$ cat src/rtl/sample_serializer.sv
// Mono-to-I2S serializer: a small sample FIFO feeds 32-slot stereo frames,
// with the same 16-bit sample sent on the left and right channels.
module sample_serializer #(
  parameter int CLOCK_DIV  = 4,
  parameter int FIFO_DEPTH = 4
) (
  input  logic        i_Clock,
  input  logic        i_Reset_n,
  input  logic        i_SampleReady,
  input  logic [15:0] i_Sample,
  output logic        o_BitClock,
  output logic        o_WordSelect,
  output logic        o_SerialData,
  output logic        o_Overflow,
  output logic        o_Underflow,
  output logic [4:0]  o_FifoLevel
);

  localparam int         AddrW    = (FIFO_DEPTH > 1) ? $clog2(FIFO_DEPTH) : 1;
  localparam logic [7:0] DivLast  = 8'(CLOCK_DIV - 1);
  localparam logic [4:0] DepthLvl = 5'(FIFO_DEPTH);

  logic [7:0]       divCnt_q, divCnt_d;
  logic             bitClk_q, bitClk_d;
  logic [4:0]       slot_q, slot_d;
  logic [15:0]      frame_q, frame_d;
  logic             ws_q, ws_d;
  logic             data_q, data_d;
  logic             ovf_q, ovf_d;
  logic             unf_q, unf_d;
  logic [AddrW-1:0] wrPtr_q, wrPtr_d;
  logic [AddrW-1:0] rdPtr_q, rdPtr_d;
  logic [4:0]       level_q, level_d;
  logic [15:0]      mem [FIFO_DEPTH];

  logic divWrap;
  logic fallEvt;
  logic popReq;
  logic popDo;
  logic pushDo;
  logic fifoEmpty;
  logic fifoFull;

  // Next-state logic: bit-clock divider, slot sequencing on falling events,
  // frame load at the slot 31->0 wrap, and FIFO bookkeeping.
  always_comb begin
    divCnt_d = divCnt_q;
    bitClk_d = bitClk_q;
    slot_d   = slot_q;
    frame_d  = frame_q;
    ws_d     = ws_q;
    data_d   = data_q;
    wrPtr_d  = wrPtr_q;
    rdPtr_d  = rdPtr_q;
    level_d  = level_q;

    divWrap   = (divCnt_q == DivLast);
    fallEvt   = divWrap & bitClk_q;
    popReq    = fallEvt & (slot_q == 5'd31);
    fifoEmpty = (level_q == 5'd0);
    fifoFull  = (level_q == DepthLvl);
    popDo     = popReq & ~fifoEmpty;
    // A pop in the same cycle frees the slot the push needs, so a full FIFO
    // can still accept a sample on the frame boundary.
    pushDo    = i_SampleReady & (~fifoFull | popDo);
    unf_d     = popReq & fifoEmpty;
    ovf_d     = i_SampleReady & fifoFull & ~popDo;

    if (divWrap) begin
      divCnt_d = 8'd0;
      bitClk_d = ~bitClk_q;
    end else begin
      divCnt_d = divCnt_q + 8'd1;
    end

    if (fallEvt) begin
      slot_d = slot_q + 5'd1;
      if (popReq) begin
        frame_d = popDo ? mem[rdPtr_q] : 16'h0000;
      end
      // WS changes one slot ahead of the data, as I2S expects.
      data_d = frame_d[4'd15 - slot_d[3:0]];
      ws_d   = (slot_d >= 5'd15) && (slot_d <= 5'd30);
    end

    if (pushDo) begin
      wrPtr_d = wrPtr_q + AddrW'(1);
    end
    if (popDo) begin
      rdPtr_d = rdPtr_q + AddrW'(1);
    end
    case ({pushDo, popDo})
      2'b10:   level_d = level_q + 5'd1;
      2'b01:   level_d = level_q - 5'd1;
      default: level_d = level_q;
    endcase
  end

  // State registers; reset discards any queued samples and the frame in flight.
  always_ff @(posedge i_Clock or negedge i_Reset_n) begin
    if (!i_Reset_n) begin
      divCnt_q <= 8'd0;
      bitClk_q <= 1'b0;
      slot_q   <= 5'd31;
      frame_q  <= 16'h0000;
      ws_q     <= 1'b0;
      data_q   <= 1'b0;
      ovf_q    <= 1'b0;
      unf_q    <= 1'b0;
      wrPtr_q  <= '0;
      rdPtr_q  <= '0;
      level_q  <= 5'd0;
    end else begin
      divCnt_q <= divCnt_d;
      bitClk_q <= bitClk_d;
      slot_q   <= slot_d;
      frame_q  <= frame_d;
      ws_q     <= ws_d;
      data_q   <= data_d;
      ovf_q    <= ovf_d;
      unf_q    <= unf_d;
      wrPtr_q  <= wrPtr_d;
      rdPtr_q  <= rdPtr_d;
      level_q  <= level_d;
    end
  end

  // Sample storage; stale entries are harmless because the pointers gate reads.
  always_ff @(posedge i_Clock) begin
    if (pushDo) begin
      mem[wrPtr_q] <= i_Sample;
    end
  end

  assign o_BitClock   = bitClk_q;
  assign o_WordSelect = ws_q;
  assign o_SerialData = data_q;
  assign o_Overflow   = ovf_q;
  assign o_Underflow  = unf_q;
  assign o_FifoLevel  = level_q;

endmodule

$ cat config.mk
export PLATFORM = asap7
export DESIGN_NAME = sample_serializer
export DESIGN_NICKNAME = d
export VERILOG_FILES = /design/src/rtl/sample_serializer.sv
export SDC_FILE = /design/constraint.sdc
export NUM_CORES = 1
export LEC_CHECK = 0
export BUFFER_PORTS_ARGS = -buffer_cell BUFx4_ASAP7_75t_R
export CORE_MARGIN = 1
export CORE_UTILIZATION = 35
export CORNER = WC
export DETAILED_ROUTE_END_ITERATION = 8
export PLACE_DENSITY_LB_ADDON = 0.25
export SLEW_MARGIN = 20
export SYNTH_ARGS = -nofsm -noshare
export SYNTH_HDL_FRONTEND = slang
export SYNTH_SLANG_ARGS = --single-unit
$ cat constraint.sdc
# times in ps, capacitances in fF
create_clock -name i_Clock -period 730 [get_ports i_Clock]
set_input_delay 146 -clock i_Clock [delete_from_list [all_inputs] [get_ports i_Clock]]
set_output_delay 146 -clock i_Clock [all_outputs]
set_load 1 [all_outputs]
==> results.sh, run 1 <==
export IMPL_fmax_ghz=1.59
export IMPL_hpwlAfterDp_um=857
export IMPL_power_frac_comb=0.347
export IMPL_num_rows=53
export IMPL_fin_setup_tns_ps=0
export IMPL_fin_area_um2=82.3
export IMPL_hp_class="in -> async"
export IMPL_die_x_um=16.7
export IMPL_outcome="finished clean"
export IMPL_synth_warnings=1
export IMPL_worstSkewPairLatency_ps=99
export IMPL_die_y_um=16.7
export IMPL_grt_max_degree=44
export IMPL_synth_cell_types=35
export IMPL_p_leak_nw=893
export IMPL_crit_arrival_ps=706
export IMPL_p_int_w=0.000322
export IMPL_drv_cap=0
export IMPL_gp_congestion=0.513
export IMPL_async_flop_share=0.402
export IMPL_fp_coreArea_um2=209
export IMPL_yosys_top_cells_area="DFFHQNx1 (25%), DFFASRHQNx1 (22%), NAND2x1 (9.0%)"
export IMPL_place_area_um2=80.3
export IMPL_p_per_area_nw_per_um2=5720
export IMPL_seqPwrFrac=0.496
export IMPL_post_route_cells_drive_above_1_share=0.317
export IMPL_cp_end_kind="register"
export IMPL_drt_iter0_drc=38
export IMPL_clkPwrFrac=0.157
export IMPL_grt_pass1_wl_mm=2.06
export IMPL_fin_skew_ps=7.79
export IMPL_first_global_vias=4239
export IMPL_yosysTopAreaCell="DFFHQNx1"
export IMPL_drt_first_pass_iters=2
export IMPL_wl_mm=1.23
export IMPL_yosysTopAreaCellShare=0.248
export IMPL_period_share=0.863
export IMPL_port_buffers=28
export IMPL_synth_yosys_seq_area_share=0.465
export IMPL_setup_viol=0
export IMPL_cts_hold_buf=0
export IMPL_place_ws_ps=108
export IMPL_startpoint_type="register"
export IMPL_worst_path_max_fanout=32
export IMPL_ios=29
export IMPL_vias_per_cell=6.48
export IMPL_path_class="reg -> reg"
export IMPL_vias=4510
export IMPL_post_cts_resized=0
export IMPL_hold_ws_ps=68.0
export IMPL_synthTopCellsByCount="NAND2x1 (77), DFFHQNx1 (64), OA21x2 (57)"
export IMPL_cts_tree="built"
export IMPL_ys_flop_type="DFFHQNx1"
export IMPL_area_growth_pct=9.51
export IMPL_start_util=0.360
export IMPL_grtUsageTotal=0.0563
export IMPL_dieArea_um2=277
export IMPL_synthMostInstantiatedCell="NAND2x1"
export IMPL_cts_buffer_depth=2
export IMPL_cts_inserted_buffers=9
export IMPL_ant_nets=0
export IMPL_avgSynthCellArea_um2=0.143
export IMPL_min_period_ps=630
export IMPL_drc=0
export IMPL_clk_pin_slew_ps=46
export IMPL_tightest_slew_ps=243
export IMPL_crit_required_ps=806
export IMPL_netlist_instances=527
export IMPL_swShare=0.315
export IMPL_cts_sinks=107
export IMPL_yosys_register_bits=107
export IMPL_insertedDiodeCount=0
export IMPL_slew_headroom=0.240
export IMPL_slew_viol_final=0
export IMPL_nNetsFinal=606
export IMPL_power_switching_w=0.000148
export IMPL_rsz0062_at_grt="false"
export IMPL_max_vdd_ir_drop_mv=1.53
export IMPL_setup_ws_ps=100
export IMPL_postCtsSetupRepairBufs=0
export IMPL_finalHoldViolCount=0
export IMPL_htreeDepth=3
export IMPL_ctsRootBufferMaster="BUFx4"
export IMPL_wl_per_cell_um=1.76
export IMPL_grt_ovfl_total=0
export IMPL_synth_area_um2=75.1
[cell usage in the layout (no fill, tap or decap), types with 2 or more instances in the layout]
cell type	count
NAND2x1	77
DFFHQNx1	64
OA21x2	57
INVx1	54
DFFASRHQNx1	43
TIEHIx1	43
AO21x1	39
BUFx4	37
OA211x2	25
NOR2x1	24
OR2x2	19
OAI21x1	15
XNOR2x2	13
AO22x1	10
OR3x1	9
BUFx2	9
XOR2x2	7
AND2x2	7
AND4x1	4
OAI22x1	4
AND3x1	3
NOR3x1	3
OR5x1	2
OR4x1	2
OR3x2	2
AOI21x1	2
AO32x1	2
FAx1	2
BUFx3	2
[area by class of cell]
class,instances,area (µm²)
fillers,1033,126
flip-flops and latches,107,35.0
multi-input cells,332,34.4
repair buffers,38,3.69
well taps,106,3.09
inverters,54,2.36
tie cells,43,1.88
clock buffers,13,1.39
clock inverters,3,0.569
[worst paths after layout]
| path | start | endpoint | depth (start not counted) | slack, ps |
|---|---|---|---|---|
| max | divCnt_q[5]$_DFF_PN0_ | mem[1][10]$_DFFE_PP_ | 7 | 100 |
| min | i_Reset_n | divCnt_q[2]$_DFF_PN0_ | 1 | 68 |
| max reg2reg | divCnt_q[5]$_DFF_PN0_ | mem[1][10]$_DFFE_PP_ | 7 | 100 |
| min reg2reg | divCnt_q[0]$_DFF_PN0_ | divCnt_q[0]$_DFF_PN0_ | 0 | 94 |
| max in group asynchronous | i_Reset_n | slot_q[2]$_DFFE_PN1P_ | 1 | 571 |
| min in group i_Clock | i_SampleReady | o_Overflow$_DFF_PN0_ | 2 | 77 |
[routing by layer]
layer / vias up / track usage / wire length (µm)
M1: 1802 / - / -
M2: 2521 / 0.134 / 527
M3: 165 / 0.111 / 599
M4: 22 / 0.0182 / 78
M5: 0 / 0.0126 / 22
M6: 0 / 0 / 0
M7: - / 0 / 0
[kinds of logic (layout without fill, tap and decap cells)]
logic type | Yosys count | after routing | synth area share
compound gates | 155 | 155 | 0.219
xor+xnor | 20 | 20 | 0.0427
fa+ha+maj | 2 | 2 | 0.00543
buf+inv | 87 | 108 | 0.0770
flops | 107 | 107 | 0.465
other cells | 1 | 43 | 0.000582
simple gates | 155 | 155 | 0.190
[state kept, by name, summed over array words and instances, names as in the netlist]
| name | flops |
|---|---|
| frame_q | 16 |
| o_BitClock | 1 |
| o_FifoLevel | 5 |
| wrPtr_q | 2 |
| rdPtr_q | 2 |
| o_WordSelect | 1 |
| divCnt_q | 8 |
| o_Underflow | 1 |
| mem | 64 |
| slot_q | 5 |
| o_SerialData | 1 |
| o_Overflow | 1 |
[per-stage QoR]
stage | cells | total power (W) | util
after floorplan | 569 | 0.000386 | -
after global placement | 680 | 0.000400 | 0.385
after detailed placement | 680 | 0.000403 | 0.385
after CTS | 696 | 0.000475 | 0.394
after global routing | 696 | 0.000490 | 0.394
final | 696 | 0.000471 | 0.394
[critical path: stages (launching register included)]
cell and delay, ps:
DFFASRHQNx1 121, AND4x1 58, AND4x1 96, NAND2x2 25
AO21x1 69, OR3x2 135, NAND2x1 43, OA21x2 39
[power groups by stage]
stage	registers, W	logic [W]	clock network, W
finish	0.000234	0.000163	0.0000738
global route	0.000237	0.000173	0.0000799
CTS	0.000234	0.000165	0.0000762
detailed placement	0.000239	0.000164	0
global placement	0.000238	0.000162	0
floorplan	0.000235	0.000151	0
Note: power is estimated with default switching activity, not from simulation.
==> inputs of run 2 (changes only) <==
- CORE_UTILIZATION: 35 -> 65
- clock period: 730 -> 780 ps (I/O delays scaled with it)
==> results.sh, run 2 (synthesized netlist as in run 1, its figures left out) <==
export IMPL_outcome="finished clean"
export IMPL_startpoint_type="register"
export IMPL_cts_inserted_buffers=9
export IMPL_vias_per_cell=6.76
export IMPL_ctsRootBufferMaster="BUFx4"
export IMPL_grt_max_degree=44
export IMPL_num_rows=39
export IMPL_postCtsSetupRepairBufs=0
export IMPL_p_per_area_nw_per_um2=5540
export IMPL_first_global_vias=4319
export IMPL_rsz0062_at_grt="false"
export IMPL_regMostFlops="mem"
export IMPL_start_util=0.667
export IMPL_grt_pass1_wl_mm=1.95
export IMPL_fin_setup_tns_ps=0
export IMPL_crit_arrival_ps=706
export IMPL_hold_ws_ps=81.3
export IMPL_post_cts_resized=0
export IMPL_slew_headroom=0.279
export IMPL_slew_viol_final=0
export IMPL_use_m3=0.188
export IMPL_ant_nets=0
export IMPL_post_route_util=0.725
export IMPL_largest_reg_flops=64
export IMPL_htreeDepth=3
export IMPL_setup_viol=0
export IMPL_crit_required_ps=850
export IMPL_cts_sinks=107
export IMPL_fp_coreArea_um2=113
export IMPL_max_vdd_ir_drop_mv=2.88
export IMPL_crit_slowest_cell="DFFASRHQNx1"
export IMPL_grtUsagem4=0.0211
export IMPL_reg_top3="mem x64, frame_q x16, divCnt_q x8"
export IMPL_drc=0
export IMPL_die_x_um=12.8
export IMPL_worst_path_max_fanout=8
export IMPL_wl_mm=1.15
export IMPL_path_class="reg -> reg"
export IMPL_drv_cap=0
export IMPL_vias=4511
export IMPL_post_route_cells_drive_above_1_share=0.316
export IMPL_port_buffers=28
export IMPL_finalHoldViolCount=0
export IMPL_area_growth_pct=8.63
export IMPL_path_cells="AND4x1 -> AND4x1 -> AND4x1 -> FAx1 -> INVx1 -> FAx1 -> NAND2x1 -> OA21x2"
export IMPL_cp_end_kind="register"
export IMPL_insertedDiodeCount=0
export IMPL_hpwlAfterDp_um=792
export IMPL_layout_common_cells="NAND2x1 (77), DFFHQNx1 (64), OA21x2 (57)"
export IMPL_grt_busiest_layer="M2"
export IMPL_grt_use_m2=0.209
export IMPL_rrSetupSlack_ps=143
export IMPL_fmax_ghz=1.57
export IMPL_cts_buffer_depth=2
export IMPL_layout_commonest_cell="NAND2x1"
export IMPL_clk_pin_slew_ps=44
export IMPL_wl_per_cell_um=1.72
export IMPL_tightest_slew_ps=231
export IMPL_p_leak_nw=901
export IMPL_grtUsageTotal=0.0912
export IMPL_nNetsFinal=605
export IMPL_die_y_um=12.8
export IMPL_worstSkewPairLatency_ps=96
export IMPL_timing_critical_path_mode_cell="AND4x1"
export IMPL_cts_tree="built"
export IMPL_period_share=0.816
export IMPL_hp_class="in -> async"
export IMPL_drt_first_pass_iters=4
export IMPL_grt_ovfl_total=0
export IMPL_fin_skew_ps=6.95
export IMPL_dieArea_um2=163
export IMPL_cts_hold_buf=0
export IMPL_gp_congestion=0.588
export IMPL_drt_iter0_drc=59
export IMPL_ios=29
export IMPL_cp_slowest_stage_delay_ps=122
export IMPL_min_period_ps=637
-- run 2: area by class of cell --
| class | count | area [µm²] |
|---|---|---|
| clock inverter | 1 | 0.102 |
| fill | 580 | 31.0 |
| tap | 78 | 2.27 |
| tie | 43 | 1.88 |
| clock buffer | 15 | 2.10 |
| sequential | 107 | 35.0 |
| multi-input combinational | 332 | 34.4 |
| inverter | 54 | 2.36 |
| timing repair buffer | 37 | 3.60 |
-- run 2: layer usage --
metal	vias up	routed length, µm
M3	184	589
M6	0	0
M4	28	86
M5	0	31
M7	-	0
M2	2499	442
M1	1800	-
-- run 2: power by group --
part / internal [W] / switching (W)
clock network: 0.0000407 / 0.0000401
registers: 0.000186 / 0.0000325
logic: 0.0000883 / 0.0000635
-- run 2: path summary, 6_finish.rpt --
| kind | from | end | cells past startpoint |
|---|---|---|---|
| max | divCnt_q[5]$_DFF_PN0_ | o_FifoLevel[2]$_DFFE_PN0P_ | 8 |
| min in group i_Clock | i_SampleReady | o_Overflow$_DFF_PN0_ | 2 |
| max in group asynchronous | i_Reset_n | slot_q[3]$_DFFE_PN1P_ | 1 |
| max reg2reg | divCnt_q[5]$_DFF_PN0_ | o_FifoLevel[2]$_DFFE_PN0P_ | 8 |
| min | i_Reset_n | o_FifoLevel[4]$_DFFE_PN0P_ | 1 |
| min reg2reg | divCnt_q[0]$_DFF_PN0_ | divCnt_q[0]$_DFF_PN0_ | 0 |
-- run 2: metrics by stage --
stage	area (µm²)	power [W]	setup slack, ps	instances
2_1_floorplan	77.0	0.000361	195	569
3_3_place_gp	79.4	0.000372	164	651
3_5_place_dp	79.4	0.000376	150	651
4_1_cts	81.6	0.000454	143	667
5_1_grt	81.6	0.000468	117	667
6_report	81.6	0.000452	143	667
-- run 2: worst max-delay path: cells and delay by family (launching register included) --
kind | cells | cell delay [ps]
adder cells (fa/ha/maj) | 2 | 132
AND/OR/NAND/NOR | 4 | 285
AO/OA/AOI/OAI | 1 | 35
buffers and inverters | 1 | 33
flip-flops | 1 | 122
==> inputs of run 3 (changes only) <==
- CORE_UTILIZATION: 65 -> 55
- clock period: 780 -> 555 ps (I/O delays scaled with it)
==> results.sh, run 3 (synthesized netlist as in run 1, its figures left out) <==
export IMPL_fp_coreArea_um2=132
export IMPL_stdcell_count=699
export IMPL_place_area_um2=81.5
export IMPL_worst_path_max_fanout=3
export IMPL_fin_area_um2=83.9
export IMPL_ff2ff_path_depth=9
export IMPL_start_util=0.571
export IMPL_finalHoldViolCount=0
export IMPL_setup_ws_ps=21.2
export IMPL_vias_per_cell=6.67
export IMPL_path_cells="INVx2 -> OR5x1 -> AND4x2 -> FAx1 -> INVx1 -> FAx1 -> NOR3x1 -> AO21x1 -> XNOR2x2"
export IMPL_num_rows=42
export IMPL_min_period_ps=534
export IMPL_timing_critical_path_mode_cell="FAx1"
export IMPL_drt_iter0_drc=101
export IMPL_dieArea_um2=187
export IMPL_nNetsFinal=631
export IMPL_reg_top3="mem x64, frame_q x16, divCnt_q x8"
export IMPL_power_frac_comb=0.348
export IMPL_cp_slowest_stage_delay_ps=108
export IMPL_fmax_ghz=1.87
export IMPL_grt_max_degree=44
export IMPL_regMostFlops="mem"
export IMPL_drt_first_pass_iters=3
export IMPL_slew_headroom=0.438
export IMPL_power_switching_w=0.000198
export IMPL_seqPwrFrac=0.481
export IMPL_clkPwrFrac=0.172
export IMPL_area_growth_pct=11.7
export IMPL_crit_arrival_ps=612
export IMPL_worstSkewPairLatency_ps=100
export IMPL_cts_tree="built"
export IMPL_path_class="reg -> reg"
export IMPL_grt_ovfl_total=0
export IMPL_die_y_um=13.7
export IMPL_startpoint_type="register"
export IMPL_p_leak_nw=946
export IMPL_cts_inserted_buffers=9
export IMPL_place_ws_ps=12.1
export IMPL_period_share=0.962
export IMPL_insertedDiodeCount=0
export IMPL_largest_reg_flops=64
export IMPL_grtUsageTotal=0.0808
export IMPL_layout_commonest_cell="NAND2x1"
export IMPL_crit_required_ps=634
export IMPL_ant_nets=0
export IMPL_max_vdd_ir_drop_mv=3.06
export IMPL_rsz0062_at_grt="false"
export IMPL_p_int_w=0.000438
export IMPL_wl_mm=1.19
export IMPL_first_global_vias=4375
export IMPL_outcome="finished clean"
export IMPL_hp_class="in -> async"
export IMPL_post_route_util=0.638
export IMPL_grt_pass1_wl_mm=2.02
export IMPL_ctsRootBufferMaster="BUFx4"
export IMPL_crit_slowest_cell="DFFASRHQNx1"
export IMPL_htreeDepth=3
export IMPL_post_route_cells_drive_above_1_share=0.350
export IMPL_slew_viol_final=0
export IMPL_die_x_um=13.7
export IMPL_wl_per_cell_um=1.71
export IMPL_gp_congestion=0.556
export IMPL_ios=29
export IMPL_drc=0
export IMPL_cts_buffer_depth=2
export IMPL_clk_pin_slew_ps=47
export IMPL_vias=4659
export IMPL_hpwlAfterDp_um=826
export IMPL_dp_cells=680
export IMPL_cts_sinks=107
export IMPL_p_per_area_nw_per_um2=7590
export IMPL_drv_cap=0
export IMPL_tightest_slew_ps=180
export IMPL_port_buffers=28
export IMPL_setup_viol=0
export IMPL_fin_skew_ps=7.81
export IMPL_swShare=0.311
export IMPL_cp_end_kind="register"
export IMPL_layout_common_cells="NAND2x1 (77), DFFHQNx1 (64), OA21x2 (57)"
==> run 3: cell type report <==
cell class	instances	area [µm²]
Tie cell	43	1.88
Inverter	54	2.39
Sequential cell	107	35.0
Tap cell	84	2.45
Timing Repair Buffer	63	5.64
Clock inverter	5	0.685
Fill cell	684	47.7
Multi-Input combinational cell	332	34.4
Clock buffer	11	1.56
==> run 3: worst paths after layout <==
path | start | slack (ps) | end
worst max-delay path | o_FifoLevel[0]$_DFFE_PN0P_ | 21 | o_FifoLevel[3]$_DFFE_PN0P_
worst min-delay path | i_Reset_n | 24 | divCnt_q[2]$_DFF_PN0_
worst max register to register | o_FifoLevel[0]$_DFFE_PN0P_ | 21 | o_FifoLevel[3]$_DFFE_PN0P_
worst min register to register | mem[1][4]$_DFFE_PP_ | 95 | mem[1][4]$_DFFE_PP_
max in group asynchronous | i_Reset_n | 421 | slot_q[0]$_DFFE_PN1P_
min in group i_Clock | i_SampleReady | 41 | o_Overflow$_DFF_PN0_
==> run 3: through the flow <==
stage	total power [W]	hold slack (ps)	TNS [ps]
3_3_place_gp	0.000529	95.5	0
6_report	0.000637	23.9	0
2_1_floorplan	0.000508	68.2	-34.2
5_1_grt	0.000660	31.2	0
3_5_place_dp	0.000533	95.1	0
4_1_cts	0.000638	33.8	0
==> run 3: routing by layer <==
layer / routed length, µm / GRT usage / up-vias
M1: - / - / 1852
M2: 494 / 0.192 / 2577
M3: 583 / 0.158 / 197
M4: 85 / 0.0181 / 33
M5: 30 / 0.0278 / 0
M6: 0 / 0 / 0
M7: 0 / 0 / -
==> run 3: timing repair <==
| item | 4_1_cts | 5_1_grt |
|---|---|---|
| hold buffers | 0 | 0 |
| endpoints found under the setup margin | 0 | 2 |
| endpoints found under the hold margin | 0 | 0 |
| gates resized for setup | 0 | 1 |
| setup buffers | 0 | 3 |
==> run 3: power groups by stage <==
stage / registers, W / logic, W / clock network, W
after global routing: 0.000310 / 0.000234 / 0.000115
final: 0.000306 / 0.000222 / 0.000109
after floorplan: 0.000310 / 0.000198 / 0
after CTS: 0.000307 / 0.000221 / 0.000110
after global placement: 0.000312 / 0.000217 / 0
after detailed placement: 0.000313 / 0.000220 / 0
==> run 3: worst max-delay path: cells and delay by family (launching register included) <==
family	cells	cell delay (ps)
AO/OA/AOI/OAI	1	39
XOR/XNOR	1	43
adder cells (fa/ha/maj)	2	102
buffers and inverters	2	62
flip-flops	1	108
AND/OR/NAND/NOR	3	158
